## src/rtl/arb_req_queue_if.sv

```systemverilog
// ---------------------------------------------------------------------------
// arb_req_queue_if
// Bundles the request-queue side of the round-robin arbiter front end.
//   in_valid  [N]     per-channel push valid
//   in_ready  [N]     per-channel push ready
//   in_data   [N*DW]  channel i occupies bits [i*DW +: DW]
//   req       [N]     request vector towards the arbiter
//   grant     [N]     registered grant from the arbiter
//   out_valid         one-cycle pulse, served word valid
//   out_data  [DW]    served word
//   out_id    [IW]    index of the served channel
//   err               sticky grant error (only with ARBQ_GRANT_CHECK_EN)
// Modports: slave = the queue block, master = the driving/observing side.
// Optional macro: ARBQ_GRANT_CHECK_EN adds the err signal.
// ---------------------------------------------------------------------------
interface arb_req_queue_if #(
  parameter int N  = 3,
  parameter int DW = 8
);
  localparam int IW = (N > 1) ? $clog2(N) : 1;

  logic [N-1:0]    in_valid;
  logic [N-1:0]    in_ready;
  logic [N*DW-1:0] in_data;
  logic [N-1:0]    req;
  logic [N-1:0]    grant;
  logic            out_valid;
  logic [DW-1:0]   out_data;
  logic [IW-1:0]   out_id;
`ifdef ARBQ_GRANT_CHECK_EN
  logic            err;

  modport slave (
    input  in_valid, in_data, grant,
    output in_ready, req, out_valid, out_data, out_id, err
  );
  modport master (
    output in_valid, in_data, grant,
    input  in_ready, req, out_valid, out_data, out_id, err
  );
`else
  modport slave (
    input  in_valid, in_data, grant,
    output in_ready, req, out_valid, out_data, out_id
  );
  modport master (
    output in_valid, in_data, grant,
    input  in_ready, req, out_valid, out_data, out_id
  );
`endif
endinterface

```

## src/rtl/arb_req_queue.sv

```systemverilog
// ---------------------------------------------------------------------------
// arb_req_queue
// Front-end stage directly upstream of the round-robin arbiter. Holds one
// small FIFO per requester channel, raises req[i] while channel i holds data,
// pops the channel selected by the arbiter's registered grant and presents
// the popped word on a shared registered output together with its index.
// The shared output has no backpressure.
// Ports:
//   clk     rising-edge clock
//   rst_an  asynchronous active-low reset (FIFO storage is not reset)
//   bus     arb_req_queue_if.slave (push side, req/grant, served output)
// Parameters: N channels, DW data width, DEPTH entries per channel
// (power of two, >= 2). IW = $clog2(N) is derived.
// Optional macro: ARBQ_GRANT_CHECK_EN enables the sticky err output that
// flags multi-bit grants and grants to empty channels.
// ---------------------------------------------------------------------------
module arb_req_queue #(
  parameter int N     = 3,
  parameter int DW    = 8,
  parameter int DEPTH = 4
) (
  input  logic          clk,
  input  logic          rst_an,
  arb_req_queue_if.slave bus
);
  localparam int IW = (N > 1) ? $clog2(N) : 1;
  localparam int PW = $clog2(DEPTH);
  localparam int CW = PW + 1;
  localparam logic [CW-1:0] FULL = CW'(DEPTH);

  logic [DW-1:0] mem_q   [N][DEPTH];
  logic [PW-1:0] wrPtr_q [N];
  logic [PW-1:0] wrPtr_d [N];
  logic [PW-1:0] rdPtr_q [N];
  logic [PW-1:0] rdPtr_d [N];
  logic [CW-1:0] count_q [N];
  logic [CW-1:0] count_d [N];

  logic          outValid_q, outValid_d;
  logic [DW-1:0] outData_q, outData_d;
  logic [IW-1:0] outId_q, outId_d;

  logic [N-1:0]  readyVec;
  logic [N-1:0]  reqVec;
  logic [N-1:0]  push;
  logic [N-1:0]  pop;
  logic          selValid;
  logic [IW-1:0] selIdx;
  logic          popEn;

  // Status flags come only from registered counts, so in_ready never
  // depends on grant and a full channel stays not-ready even while popping.
  always_comb begin
    readyVec = '0;
    reqVec   = '0;
    for (int i = 0; i < N; i++) begin
      readyVec[i] = (count_q[i] != FULL);
      reqVec[i]   = (count_q[i] != '0);
    end
  end

  // Lowest-index set grant bit wins; extra bits never cause a pop.
  always_comb begin
    selValid = 1'b0;
    selIdx   = '0;
    for (int i = N - 1; i >= 0; i--) begin
      if (bus.grant[i]) begin
        selValid = 1'b1;
        selIdx   = IW'(i);
      end
    end
  end

  assign popEn = selValid && (count_q[selIdx] != '0);
  assign push  = bus.in_valid & readyVec;
  assign pop   = popEn ? (N'(1) << selIdx) : '0;

  // Pointer/count next state plus the served-word register contents.
  always_comb begin
    for (int i = 0; i < N; i++) begin
      wrPtr_d[i] = wrPtr_q[i];
      rdPtr_d[i] = rdPtr_q[i];
      count_d[i] = count_q[i];
      if (push[i]) wrPtr_d[i] = wrPtr_q[i] + 1'b1;
      if (pop[i])  rdPtr_d[i] = rdPtr_q[i] + 1'b1;
      if (push[i] && !pop[i])      count_d[i] = count_q[i] + 1'b1;
      else if (!push[i] && pop[i]) count_d[i] = count_q[i] - 1'b1;
    end
    outValid_d = popEn;
    outData_d  = outData_q;
    outId_d    = outId_q;
    if (popEn) begin
      outData_d = mem_q[selIdx][rdPtr_q[selIdx]];
      outId_d   = selIdx;
    end
  end

  // Storage has no reset; stale contents are unreachable once counts clear.
  always_ff @(posedge clk) begin
    for (int i = 0; i < N; i++) begin
      if (push[i]) mem_q[i][wrPtr_q[i]] <= bus.in_data[i*DW +: DW];
    end
  end

`ifdef ARBQ_GRANT_CHECK_EN
  logic err_q, err_d;
  logic multiGrant;

  // More than one bit set <=> clearing the lowest set bit leaves something.
  assign multiGrant = (bus.grant & (bus.grant - 1'b1)) != '0;
  assign err_d      = err_q | multiGrant | (selValid && (count_q[selIdx] == '0));
  assign bus.err    = err_q;

  always_ff @(posedge clk or negedge rst_an) begin
    if (!rst_an) err_q <= 1'b0;
    else         err_q <= err_d;
  end
`endif

  always_ff @(posedge clk or negedge rst_an) begin
    if (!rst_an) begin
      for (int i = 0; i < N; i++) begin
        wrPtr_q[i] <= '0;
        rdPtr_q[i] <= '0;
        count_q[i] <= '0;
      end
      outValid_q <= 1'b0;
      outData_q  <= '0;
      outId_q    <= '0;
    end else begin
      wrPtr_q    <= wrPtr_d;
      rdPtr_q    <= rdPtr_d;
      count_q    <= count_d;
      outValid_q <= outValid_d;
      outData_q  <= outData_d;
      outId_q    <= outId_d;
    end
  end

  assign bus.in_ready  = readyVec;
  assign bus.req       = reqVec;
  assign bus.out_valid = outValid_q;
  assign bus.out_data  = outData_q;
  assign bus.out_id    = outId_q;

endmodule

```

## src/flat_wrapper.sv

```systemverilog
// flat-port wrapper written by rule: the top's interface ports become plain ports
module arb_req_queue_flat 
#(
  parameter int N     = 3,
  parameter int DW    = 8,
  parameter int DEPTH = 4
)
  (clk, rst_an, bus_in_valid, bus_in_data, bus_grant, bus_in_ready, bus_req, bus_out_valid, bus_out_data, bus_out_id);
  arb_req_queue_if #(.N(N), .DW(DW)) bus_i ();
  input  logic clk;
  input  logic rst_an;
  input wire logic [$bits(bus_i.in_valid)-1:0] bus_in_valid;
  input wire logic [$bits(bus_i.in_data)-1:0] bus_in_data;
  input wire logic [$bits(bus_i.grant)-1:0] bus_grant;
  output wire logic [$bits(bus_i.in_ready)-1:0] bus_in_ready;
  output wire logic [$bits(bus_i.req)-1:0] bus_req;
  output wire logic [$bits(bus_i.out_valid)-1:0] bus_out_valid;
  output wire logic [$bits(bus_i.out_data)-1:0] bus_out_data;
  output wire logic [$bits(bus_i.out_id)-1:0] bus_out_id;
  assign bus_i.in_valid = bus_in_valid;
  assign bus_i.in_data = bus_in_data;
  assign bus_i.grant = bus_grant;
  assign bus_in_ready = bus_i.in_ready;
  assign bus_req = bus_i.req;
  assign bus_out_valid = bus_i.out_valid;
  assign bus_out_data = bus_i.out_data;
  assign bus_out_id = bus_i.out_id;
  arb_req_queue #(.N(N), .DW(DW), .DEPTH(DEPTH)) u_core (.clk(clk), .rst_an(rst_an), .bus(bus_i));
endmodule
```

## config.mk

```make
export PLATFORM = ihp-sg13g2
export DESIGN_NAME = arb_req_queue_flat
export DESIGN_NICKNAME = d
export VERILOG_FILES = /design/src/rtl/arb_req_queue_if.sv /design/src/rtl/arb_req_queue.sv /design/src/flat_wrapper.sv
export SDC_FILE = /design/constraint.sdc
export NUM_CORES = 1
export LEC_CHECK = 0
export BUFFER_PORTS_ARGS = -buffer_cell sg13g2_buf_4
export CORE_ASPECT_RATIO = 0.7
export CORE_UTILIZATION = 60
export CTS_BUF_LIST = sg13g2_buf_8
export DETAILED_ROUTE_END_ITERATION = 10
export HOLD_SLACK_MARGIN = 0.08
export PLACE_DENSITY = 0.84
export SYNTH_ARGS = -nofsm -noshare
export SYNTH_HDL_FRONTEND = slang
export SYNTH_SLANG_ARGS = --single-unit
```

## constraint.sdc

```tcl
create_clock -name clk -period 1.4 [get_ports clk]
set_input_delay 0.07 -clock clk [delete_from_list [all_inputs] [get_ports clk]]
set_output_delay 0.07 -clock clk [all_outputs]
set_load 0.01 [all_outputs]
```

==> results.sh, run 1 <==
export IMPL_crit_path_max_fanout=8
export IMPL_hpwl_um=14150
export IMPL_cts_path_max_buffers=3
export IMPL_synthToLayoutAreaGrowth_pct=24.46
export IMPL_core_um2=18560
export IMPL_ir_drop_mv=6.572
export IMPL_leakage_nw=403.9
export IMPL_cts_tree="built"
export IMPL_cp_required_ps=1570
export IMPL_die_h_um=149.9
export IMPL_synth_area_per_cell_um2=22.64
export IMPL_timing_rr_start="u_core.count_q[6]$_DFFE_PN0P_"
export IMPL_placed_cell_area_um2=12460
export IMPL_clockRootBuffer="buf_8"
export IMPL_drv_slew=0
export IMPL_start_util=0.6098
export IMPL_start_kind="flip-flop"
export IMPL_critPathKind="reg -> reg"
export IMPL_max_clock_freq_ghz=0.7752
export IMPL_setup_tns_ps=0
export IMPL_gp_congestion=0.4569
export IMPL_grt_ovfl_total=0
export IMPL_fin_util=0.7589
export IMPL_synth_mux_area_frac=0.2082
export IMPL_synth_compound_area_frac=0.07148
export IMPL_drive_gt1_frac=0.1731
export IMPL_port_buffers=48
export IMPL_hold_viol_final=0
export IMPL_totalWireLength_um=19370
export IMPL_floorplan_rows=30
export IMPL_cts_resized=0
export IMPL_holdPathEnd="u_core.rdPtr_q[0]$_DFFE_PN0P_"
export IMPL_synth_cells=500
export IMPL_regToRegEndpoint="u_core.mem_q[0][22]$_DFFE_PP_"
export IMPL_final_cell_mix="dfrbpq_1, mux2_1, tiehi, buf_4, buf_8"
export IMPL_ios=49
export IMPL_num_nets_final=756
export IMPL_finClkSkew_ps=8.324
export IMPL_grt_pass1_vias=4521
export IMPL_nWellTaps=0
export IMPL_drv_fanout=1
export IMPL_synthFlopType="dfrbpq_1"
export IMPL_ff2ff_path_depth=5
export IMPL_drv_cap=0
export IMPL_synth_xor_area_frac=0.02693
export IMPL_fin_crit_sh=0.9214
export IMPL_ys_ff_latch=128
export IMPL_diodes=0
export IMPL_syn_area_um2=11320
export IMPL_tightest_slew_ps=451.1
export IMPL_dr_first_iter_drc_count=240
export IMPL_first_pass_iters=4
export IMPL_yosysWarningCount=2
export IMPL_outcome="complete, but fails checks"
export IMPL_clkLatencyLatePin_ps=300
export IMPL_layout_commonest_cell="dfrbpq_1"
export IMPL_wire_per_inst_um=26.83
export IMPL_hp_class="in -> reg"
export IMPL_violations="fanout limit"
export IMPL_hp_start="bus_grant[2]"
export IMPL_vias_per_cell=5.863
export IMPL_seq_area_um2=6271
export IMPL_final_antenna_net_count=0
export IMPL_design_area_um2=14090
export IMPL_via_count=4233
export IMPL_whs_ps=170.1
export IMPL_die_area_um2=29860
export IMPL_rrSetupSlack_ps=110
export IMPL_ys_seq_area_frac=0.5540
export IMPL_fp_dieW_um=199.2
export IMPL_antenna_found_initial=0
export IMPL_clkSlewWorstSetupHoldPaths_ps=20
export IMPL_min_period_ps=1290
export IMPL_dp_cells=644
export IMPL_grt_pass1_wl_um=31030
export IMPL_holdPathStages=5
export IMPL_clock_sinks=128
export IMPL_post_place_ws_ps=113.8
export IMPL_numCtsBuffers=49
export IMPL_synth_comb_area_leader="multiplexers"
export IMPL_power_density_nw_per_um2=1137
export IMPL_htreeDepth=5
export IMPL_end_kind="flip-flop"
export IMPL_track_usage=0.09194
export IMPL_synth_cell_type_count=33
export IMPL_p_total_mw=16.01
export IMPL_rsz0062_at_grt="false"
export IMPL_nFillCells=707
export IMPL_drc_errors=0
export IMPL_layout_setup_ws_ps=110.0
export IMPL_finalSetupViolations=0
export IMPL_final_cells=722
export IMPL_arrival_ps=1460
export IMPL_grt_max_degree=17
export IMPL_multi_input_area_um2=4440
export IMPL_synth_simple_area_share=0.08561
export IMPL_maxSlewHeadroom=0.8201
-- area by class of cell --
type / count / share of cell area
Inverter: 8 / 0.003220
Sequential cell: 128 / 0.4451
Clock buffer: 49 / 0.08205
Timing Repair Buffer: 117 / 0.1050
Tie cell: 96 / 0.04946
Multi-Input combinational cell: 324 / 0.3152
-- layer usage --
metal / vias up / GRT usage / wire length (µm)
Metal1: 2219 / - / -
Metal2: 1920 / 0.2305 / 10070
Metal3: 94 / 0.1468 / 8710
Metal4: 0 / 0 / 592
Metal5: - / 0 / 0
-- power by group --
part	switching [mW]	internal (mW)
combinational	1.56	2.33
sequential	0.878	7.49
clock	1.20	2.55
-- synthesized netlist by cell type (7+ instances only) --
master | n | area, µm²
a21o_1 | 12 | 152.4
a21oi_1 | 25 | 226.8
a221oi_1 | 8 | 116.1
buf_2 | 15 | 136.1
buf_4 | 9 | 130.6
buf_8 | 11 | 259.5
dfrbpq_1 | 128 | 6271
inv_1 | 7 | 38.10
mux2_1 | 112 | 2032
mux4_1 | 8 | 304.8
nand2_1 | 23 | 166.9
nand2b_1 | 18 | 163.3
nand3_1 | 7 | 63.50
nor2_1 | 11 | 79.83
nor2b_1 | 22 | 199.6
o21ai_1 | 21 | 190.5
xnor2_1 | 13 | 188.7
xor2_1 | 8 | 116.1
-- state kept, by name, indices dropped and copies added, names as in the netlist --
name / count
u_core.bus.out_data: 8
u_core.bus.out_id: 2
u_core.bus.out_valid: 1
u_core.count_q: 9
u_core.mem_q: 96
u_core.rdPtr_q: 6
u_core.wrPtr_q: 6
-- worst max-delay path by stage --
stage | startpoint | to | slack (ps) | cells past startpoint
4_1_cts | u_core.count_q[0]$_DFFE_PN0P_ | u_core.mem_q[2][11]$_DFFE_PP_ | 110 | 4
2_1_floorplan | u_core.count_q[3]$_DFFE_PN0P_ | u_core.bus.out_data[1]$_DFFE_PN0P_ | 390 | 7
3_5_place_dp | u_core.count_q[0]$_DFFE_PN0P_ | u_core.mem_q[2][15]$_DFFE_PP_ | 110 | 4
6_report | u_core.count_q[6]$_DFFE_PN0P_ | u_core.mem_q[0][22]$_DFFE_PP_ | 110 | 5
5_1_grt | u_core.count_q[6]$_DFFE_PN0P_ | u_core.mem_q[0][21]$_DFFE_PP_ | 10 | 5
3_3_place_gp | u_core.count_q[0]$_DFFE_PN0P_ | u_core.mem_q[2][7]$_DFFE_PP_ | 190 | 4
-- repair_timing --
action                                  4_1_cts  5_1_grt
hold buffers                                 28        0
hold endpoints to repair                    105        0
setup buffers                                 0        1
endpoints found under the setup margin        0        2
-- critical path, cell delays in order (launching register included) --
cell      delay (ps)
dfrbpq_1         270
nor2_2           100
a21oi_2          210
nand2_2          110
or2_1            280
mux2_1           190
-- kinds of logic (layout without fill, tap and decap cells) --
family,count (synthesis),after routing
compound gates,76,76
simple gates,106,106
mux,121,121
other cells,1,96
flops,128,128
xor+xnor,21,21
buf+inv,47,174
(Power assumes the default switching activity.)
==> run 2: changes to the inputs <==
--- a/config.mk
+++ b/config.mk
@@ -12,6 +12,7 @@
 export DETAILED_ROUTE_END_ITERATION = 10
 export HOLD_SLACK_MARGIN = 0.08
 export PLACE_DENSITY = 0.84
+export RECOVER_POWER = 100
 export SYNTH_ARGS = -nofsm -noshare
 export SYNTH_HDL_FRONTEND = slang
 export SYNTH_SLANG_ARGS = --single-unit
==> results.sh, run 2 (synthesis results as in run 1) <==
export IMPL_outcome="complete, but fails checks"
export IMPL_violations="fanout limit"
export IMPL_critPathKind="reg -> reg"
export IMPL_dr_first_iter_drc_count=274
export IMPL_drive_gt1_frac=0.1371
export IMPL_p_sw_frac=0.2269
export IMPL_p_clk_frac=0.236
export IMPL_max_clock_freq_ghz=0.7759
export IMPL_diodes=0
export IMPL_clkLatencyLatePin_ps=300
export IMPL_core_um2=18560
export IMPL_start_util=0.6098
export IMPL_synthToLayoutAreaGrowth_pct=23.77
export IMPL_die_area_um2=29860
export IMPL_clkSlewWorstSetupHoldPaths_ps=20
export IMPL_crit_path_max_fanout=8
export IMPL_fin_crit_sh=0.9206
export IMPL_dp_cells=644
export IMPL_arrival_ps=1460
export IMPL_cp_required_ps=1570
export IMPL_gp_congestion=0.4569
export IMPL_wire_per_inst_um=26.87
export IMPL_hp_class="in -> reg"
export IMPL_leakage_nw=403.7
export IMPL_start_kind="flip-flop"
export IMPL_grt_max_degree=17
export IMPL_cts_resized=0
export IMPL_hpwl_um=14150
export IMPL_fp_dieW_um=199.2
export IMPL_first_pass_iters=4
export IMPL_seqPwrFrac=0.525
export IMPL_power_density_nw_per_um2=1137
export IMPL_nWellTaps=0
export IMPL_p_sw_mw=3.614
export IMPL_setup_tns_ps=0
export IMPL_final_cells=722
export IMPL_largest_reg_flops=96
export IMPL_vias_per_cell=5.849
export IMPL_cts_path_max_buffers=3
export IMPL_ir_drop_mv=6.601
export IMPL_final_cell_mix="dfrbpq_1, mux2_1, tiehi, buf_8, buf_1"
export IMPL_floorplan_rows=30
export IMPL_numCtsBuffers=49
export IMPL_cts_tree="built"
export IMPL_wl_metal4_um=417
export IMPL_tightest_slew_ps=452.3
export IMPL_rsz0062_at_grt="false"
export IMPL_combPwrFrac=0.240
export IMPL_drc_errors=0
export IMPL_clock_sinks=128
export IMPL_num_nets_final=756
export IMPL_drv_cap=0
export IMPL_final_antenna_net_count=0
export IMPL_die_h_um=149.9
export IMPL_intPower_mw=12.31
export IMPL_drv_fanout=1
export IMPL_wl_metal3_um=8695
export IMPL_clockRootBuffer="buf_8"
export IMPL_htreeDepth=5
export IMPL_grt_pass1_vias=4521
export IMPL_finClkSkew_ps=7.572
export IMPL_port_buffers=48
export IMPL_antenna_found_initial=0
export IMPL_hold_viol_final=0
export IMPL_totalWireLength_um=19400
export IMPL_grt_ovfl_total=0
export IMPL_wl_metal2_um=10280
export IMPL_track_usage=0.09194
export IMPL_min_period_ps=1289
export IMPL_finalSetupViolations=0
export IMPL_layout_commonest_cell="dfrbpq_1"
export IMPL_ios=49
export IMPL_grt_pass1_wl_um=31030
export IMPL_end_kind="flip-flop"
export IMPL_maxSlewHeadroom=0.8196
export IMPL_via_count=4223
export IMPL_drv_slew=0
[run 2: final cells by class]
| cell class | count | area [µm²] |
|---|---|---|
| clock buffer | 49 | 1156 |
| fill | 720 | 4552 |
| inverter | 8 | 45.36 |
| multi-input combinational | 324 | 4407 |
| sequential | 128 | 6271 |
| tie | 96 | 696.7 |
| timing repair buffer | 117 | 1433 |
[run 2: power by group through the flow]
stage / clock network (mW) / logic (mW) / registers (mW)
after floorplan: 0 / 3.29 / 8.00
after global placement: 0 / 3.64 / 8.32
after detailed placement: 0 / 3.78 / 8.41
after CTS: 3.77 / 3.88 / 8.39
after global routing: 3.97 / 4.17 / 8.53
final: 3.76 / 3.82 / 8.35
[run 2: timing repair]
| item | 4_1_cts | 5_1_grt |
|---|---|---|
| hold buffers | 28 | 0 |
| endpoints found under the setup margin | 0 | 2 |
| hold endpoints to repair | 105 | 0 |
| setup buffers | 0 | 1 |
[run 2: path summary, 6_finish.rpt]
path	slack, ps	cells past startpoint	end	start
worst max-delay path	110	5	u_core.mem_q[0][22]$_DFFE_PP_	u_core.count_q[6]$_DFFE_PN0P_
worst min-delay path	180	5	u_core.rdPtr_q[0]$_DFFE_PN0P_	bus_grant[2]
worst max register to register	110	5	u_core.mem_q[0][22]$_DFFE_PP_	u_core.count_q[6]$_DFFE_PN0P_
worst min register to register	300	2	u_core.bus.out_data[6]$_DFFE_PN0P_	u_core.bus.out_data[6]$_DFFE_PN0P_
max in group asynchronous	610	3	u_core.bus.out_data[1]$_DFFE_PN0P_	rst_an
min in group asynchronous	470	2	u_core.wrPtr_q[4]$_DFFE_PN0P_	rst_an
[run 2: critical path, cell delays in order (launching register included)]
cell      delay, ps
dfrbpq_1        270
nor2_2          100
a21oi_2         210
nand2_2         110
or2_1           280
mux2_1          190
[run 2: layer usage]
| metal | vias up | part of all wire | GRT usage |
|---|---|---|---|
| Metal1 | 2212 | - | - |
| Metal2 | 1910 | 0.53 | 0.2305 |
| Metal3 | 95 | 0.45 | 0.1468 |
| Metal4 | 6 | 0.021 | 0 |
| Metal5 | - | 0.00062 | 0 |
[run 2: stage by stage]
step,setup WS (ps),area (µm²),power [mW],hold WS (ps),utilization
after floorplan,391.4,12010,11.29,167.0,-
after global placement,186.4,12460,11.96,275.9,0.6713
after detailed placement,113.8,12460,12.19,277.2,0.6713
after CTS,105.6,14070,16.03,163.2,0.7582
after global routing,20.74,14010,16.67,178.7,0.7547
final,111.2,14010,15.92,176.4,0.7547
==> run 3: changes to the inputs <==
--- a/config.mk
+++ b/config.mk
@@ -6,7 +6,9 @@
 export NUM_CORES = 1
 export LEC_CHECK = 0
 export BUFFER_PORTS_ARGS = -buffer_cell sg13g2_buf_4
+export CAP_MARGIN = 20
 export CORE_ASPECT_RATIO = 0.7
+export CORE_MARGIN = 20
 export CORE_UTILIZATION = 60
 export CTS_BUF_LIST = sg13g2_buf_8
 export DETAILED_ROUTE_END_ITERATION = 10
==> results.sh, run 3 (synthesis results as in run 1) <==
export IMPL_timing_rr_start="u_core.count_q[7]$_DFFE_PN0P_"
export IMPL_ios=49
export IMPL_grt_ovfl_total=0
export IMPL_port_buffers=48
export IMPL_first_pass_iters=4
export IMPL_num_nets_final=756
export IMPL_wl_metal2_um=10780
export IMPL_cts_tree="built"
export IMPL_hp_start="bus_grant[2]"
export IMPL_crit_path_max_fanout=8
export IMPL_grt_pass1_wl_um=30780
export IMPL_htreeDepth=5
export IMPL_final_antenna_net_count=0
export IMPL_grt_pass1_vias=4464
export IMPL_p_total_mw=15.95
export IMPL_gp_congestion=0.4896
export IMPL_maxSlewHeadroom=0.7955
export IMPL_slowest_stage="dlygate4sd3_1"
export IMPL_critPathKind="in -> reg"
export IMPL_outcome="complete, but fails checks"
export IMPL_cp_required_ps=1570
export IMPL_floorplan_rows=29
export IMPL_drv_cap=0
export IMPL_regToRegEndpoint="u_core.mem_q[0][23]$_DFFE_PP_"
export IMPL_cts_path_max_buffers=3
export IMPL_setup_tns_ps=0
export IMPL_drive_gt1_frac=0.1385
export IMPL_start_util=0.6308
export IMPL_power_density_nw_per_um2=1138
export IMPL_clockRootBuffer="buf_8"
export IMPL_grt_max_degree=17
export IMPL_clkLatencyLatePin_ps=300
export IMPL_rsz0062_at_grt="false"
export IMPL_post_place_ws_ps=114.7
export IMPL_start_kind="primary input"
export IMPL_finalSetupViolations=0
export IMPL_synthToLayoutAreaGrowth_pct=23.89
export IMPL_ff2ff_path_depth=6
export IMPL_max_stage_delay_ps=360
export IMPL_die_h_um=154.9
export IMPL_clkSlewWorstSetupHoldPaths_ps=20
export IMPL_totalWireLength_um=19680
export IMPL_arrival_ps=1460
export IMPL_wire_per_inst_um=27.25
export IMPL_multi_input_area_um2=4405
export IMPL_min_period_ps=1290
export IMPL_end_kind="flip-flop"
export IMPL_cp_cell_sequence="dlygate4sd3_1 -> buf_4 -> nand2b_1 -> buf_2 -> buf_1 -> nand2_1 -> o21ai_1 -> a221oi_1 -> o21ai_1"
export IMPL_track_usage=0.08444
export IMPL_fin_util=0.7815
export IMPL_holdPathEnd="u_core.rdPtr_q[0]$_DFFE_PN0P_"
export IMPL_ir_drop_mv=12.42
export IMPL_final_cell_mix="dfrbpq_1, mux2_1, tiehi, buf_8, buf_1"
export IMPL_holdPathStages=5
export IMPL_layout_commonest_cell="dfrbpq_1"
export IMPL_numCtsBuffers=49
export IMPL_hold_viol_final=0
export IMPL_leakage_nw=369.8
export IMPL_fin_crit_sh=0.9217
export IMPL_rrSetupSlack_ps=120
export IMPL_antenna_found_initial=0
export IMPL_whs_ps=210.2
export IMPL_clock_sinks=128
export IMPL_wl_metal4_um=307
export IMPL_core_um2=17940
export IMPL_nFillCells=646
export IMPL_violations="fanout limit"
export IMPL_seq_area_um2=6271
export IMPL_drv_slew=0
export IMPL_vias_per_cell=5.789
export IMPL_diodes=0
export IMPL_crit_top_cell="o21ai_1"
export IMPL_via_count=4180
export IMPL_layout_setup_ws_ps=109.6
export IMPL_max_clock_freq_ghz=0.7749
export IMPL_tightest_slew_ps=512.7
export IMPL_finClkSkew_ps=7.212
export IMPL_die_area_um2=31630
export IMPL_nWellTaps=0
export IMPL_fp_dieW_um=204.2
export IMPL_dr_first_iter_drc_count=165
export IMPL_largest_reg_flops=96
export IMPL_drv_fanout=1
export IMPL_wl_metal3_um=8593
export IMPL_hp_class="in -> reg"
export IMPL_drc_errors=0
export IMPL_hpwl_um=14160
run 3: what timing repair did:
action,in CTS,in global routing
hold buffers,29,0
setup buffers,0,1
gates resized for setup,0,0
setup endpoints to repair,0,5
endpoints found under the hold margin,106,0
run 3: worst max-delay path by stage:
stage / startpoint / to / slack [ps] / cells past startpoint
finish: bus_grant[0] / u_core.bus.out_data[3]$_DFFE_PN0P_ / 110 / 9
global route: u_core.count_q[1]$_DFFE_PN0P_ / u_core.mem_q[2][29]$_DFFE_PP_ / 7 / 6
CTS: bus_grant[0] / u_core.bus.out_data[3]$_DFFE_PN0P_ / 100 / 9
detailed placement: u_core.count_q[1]$_DFFE_PN0P_ / u_core.mem_q[2][1]$_DFFE_PP_ / 110 / 4
global placement: u_core.count_q[1]$_DFFE_PN0P_ / u_core.mem_q[2][1]$_DFFE_PP_ / 170 / 4
floorplan: u_core.count_q[3]$_DFFE_PN0P_ / u_core.bus.out_data[1]$_DFFE_PN0P_ / 390 / 7
run 3: report_power, final:
| group | switching, mW | total (mW) | internal (mW) |
|---|---|---|---|
| Clock | 1.20 | 3.75 | 2.55 |
| Sequential | 0.848 | 8.34 | 7.49 |
| Combinational | 1.59 | 3.86 | 2.28 |
run 3: routing by layer:
layer / GRT usage / share of wire / up-vias
Metal5: 0 / 0 / -
Metal1: - / - / 2218
Metal4: 0 / 0.016 / 0
Metal2: 0.2117 / 0.55 / 1910
Metal3: 0.1351 / 0.44 / 52
run 3: final cells by class:
class                           count  area share
Inverter                            8    0.003106
Sequential cell                   128      0.4472
Multi-Input combinational cell    324      0.3142
Timing Repair Buffer              117      0.1034
Tie cell                           96     0.04969
Clock buffer                       49     0.08243
run 3: worst max-delay path, delay by kind of cell:
family	cells	cell delay, ps
buffers and inverters	4	790
AOI/OAI and AO/OA	3	360
and+or+nand+nor	2	250
run 3: through the flow:
step           instance area (µm²)  instances
6_report                     14020        722
5_1_grt                      14020        722
4_1_cts                      14090        721
3_5_place_dp                 12460        643
3_3_place_gp                 12460        643
2_1_floorplan                12010        595
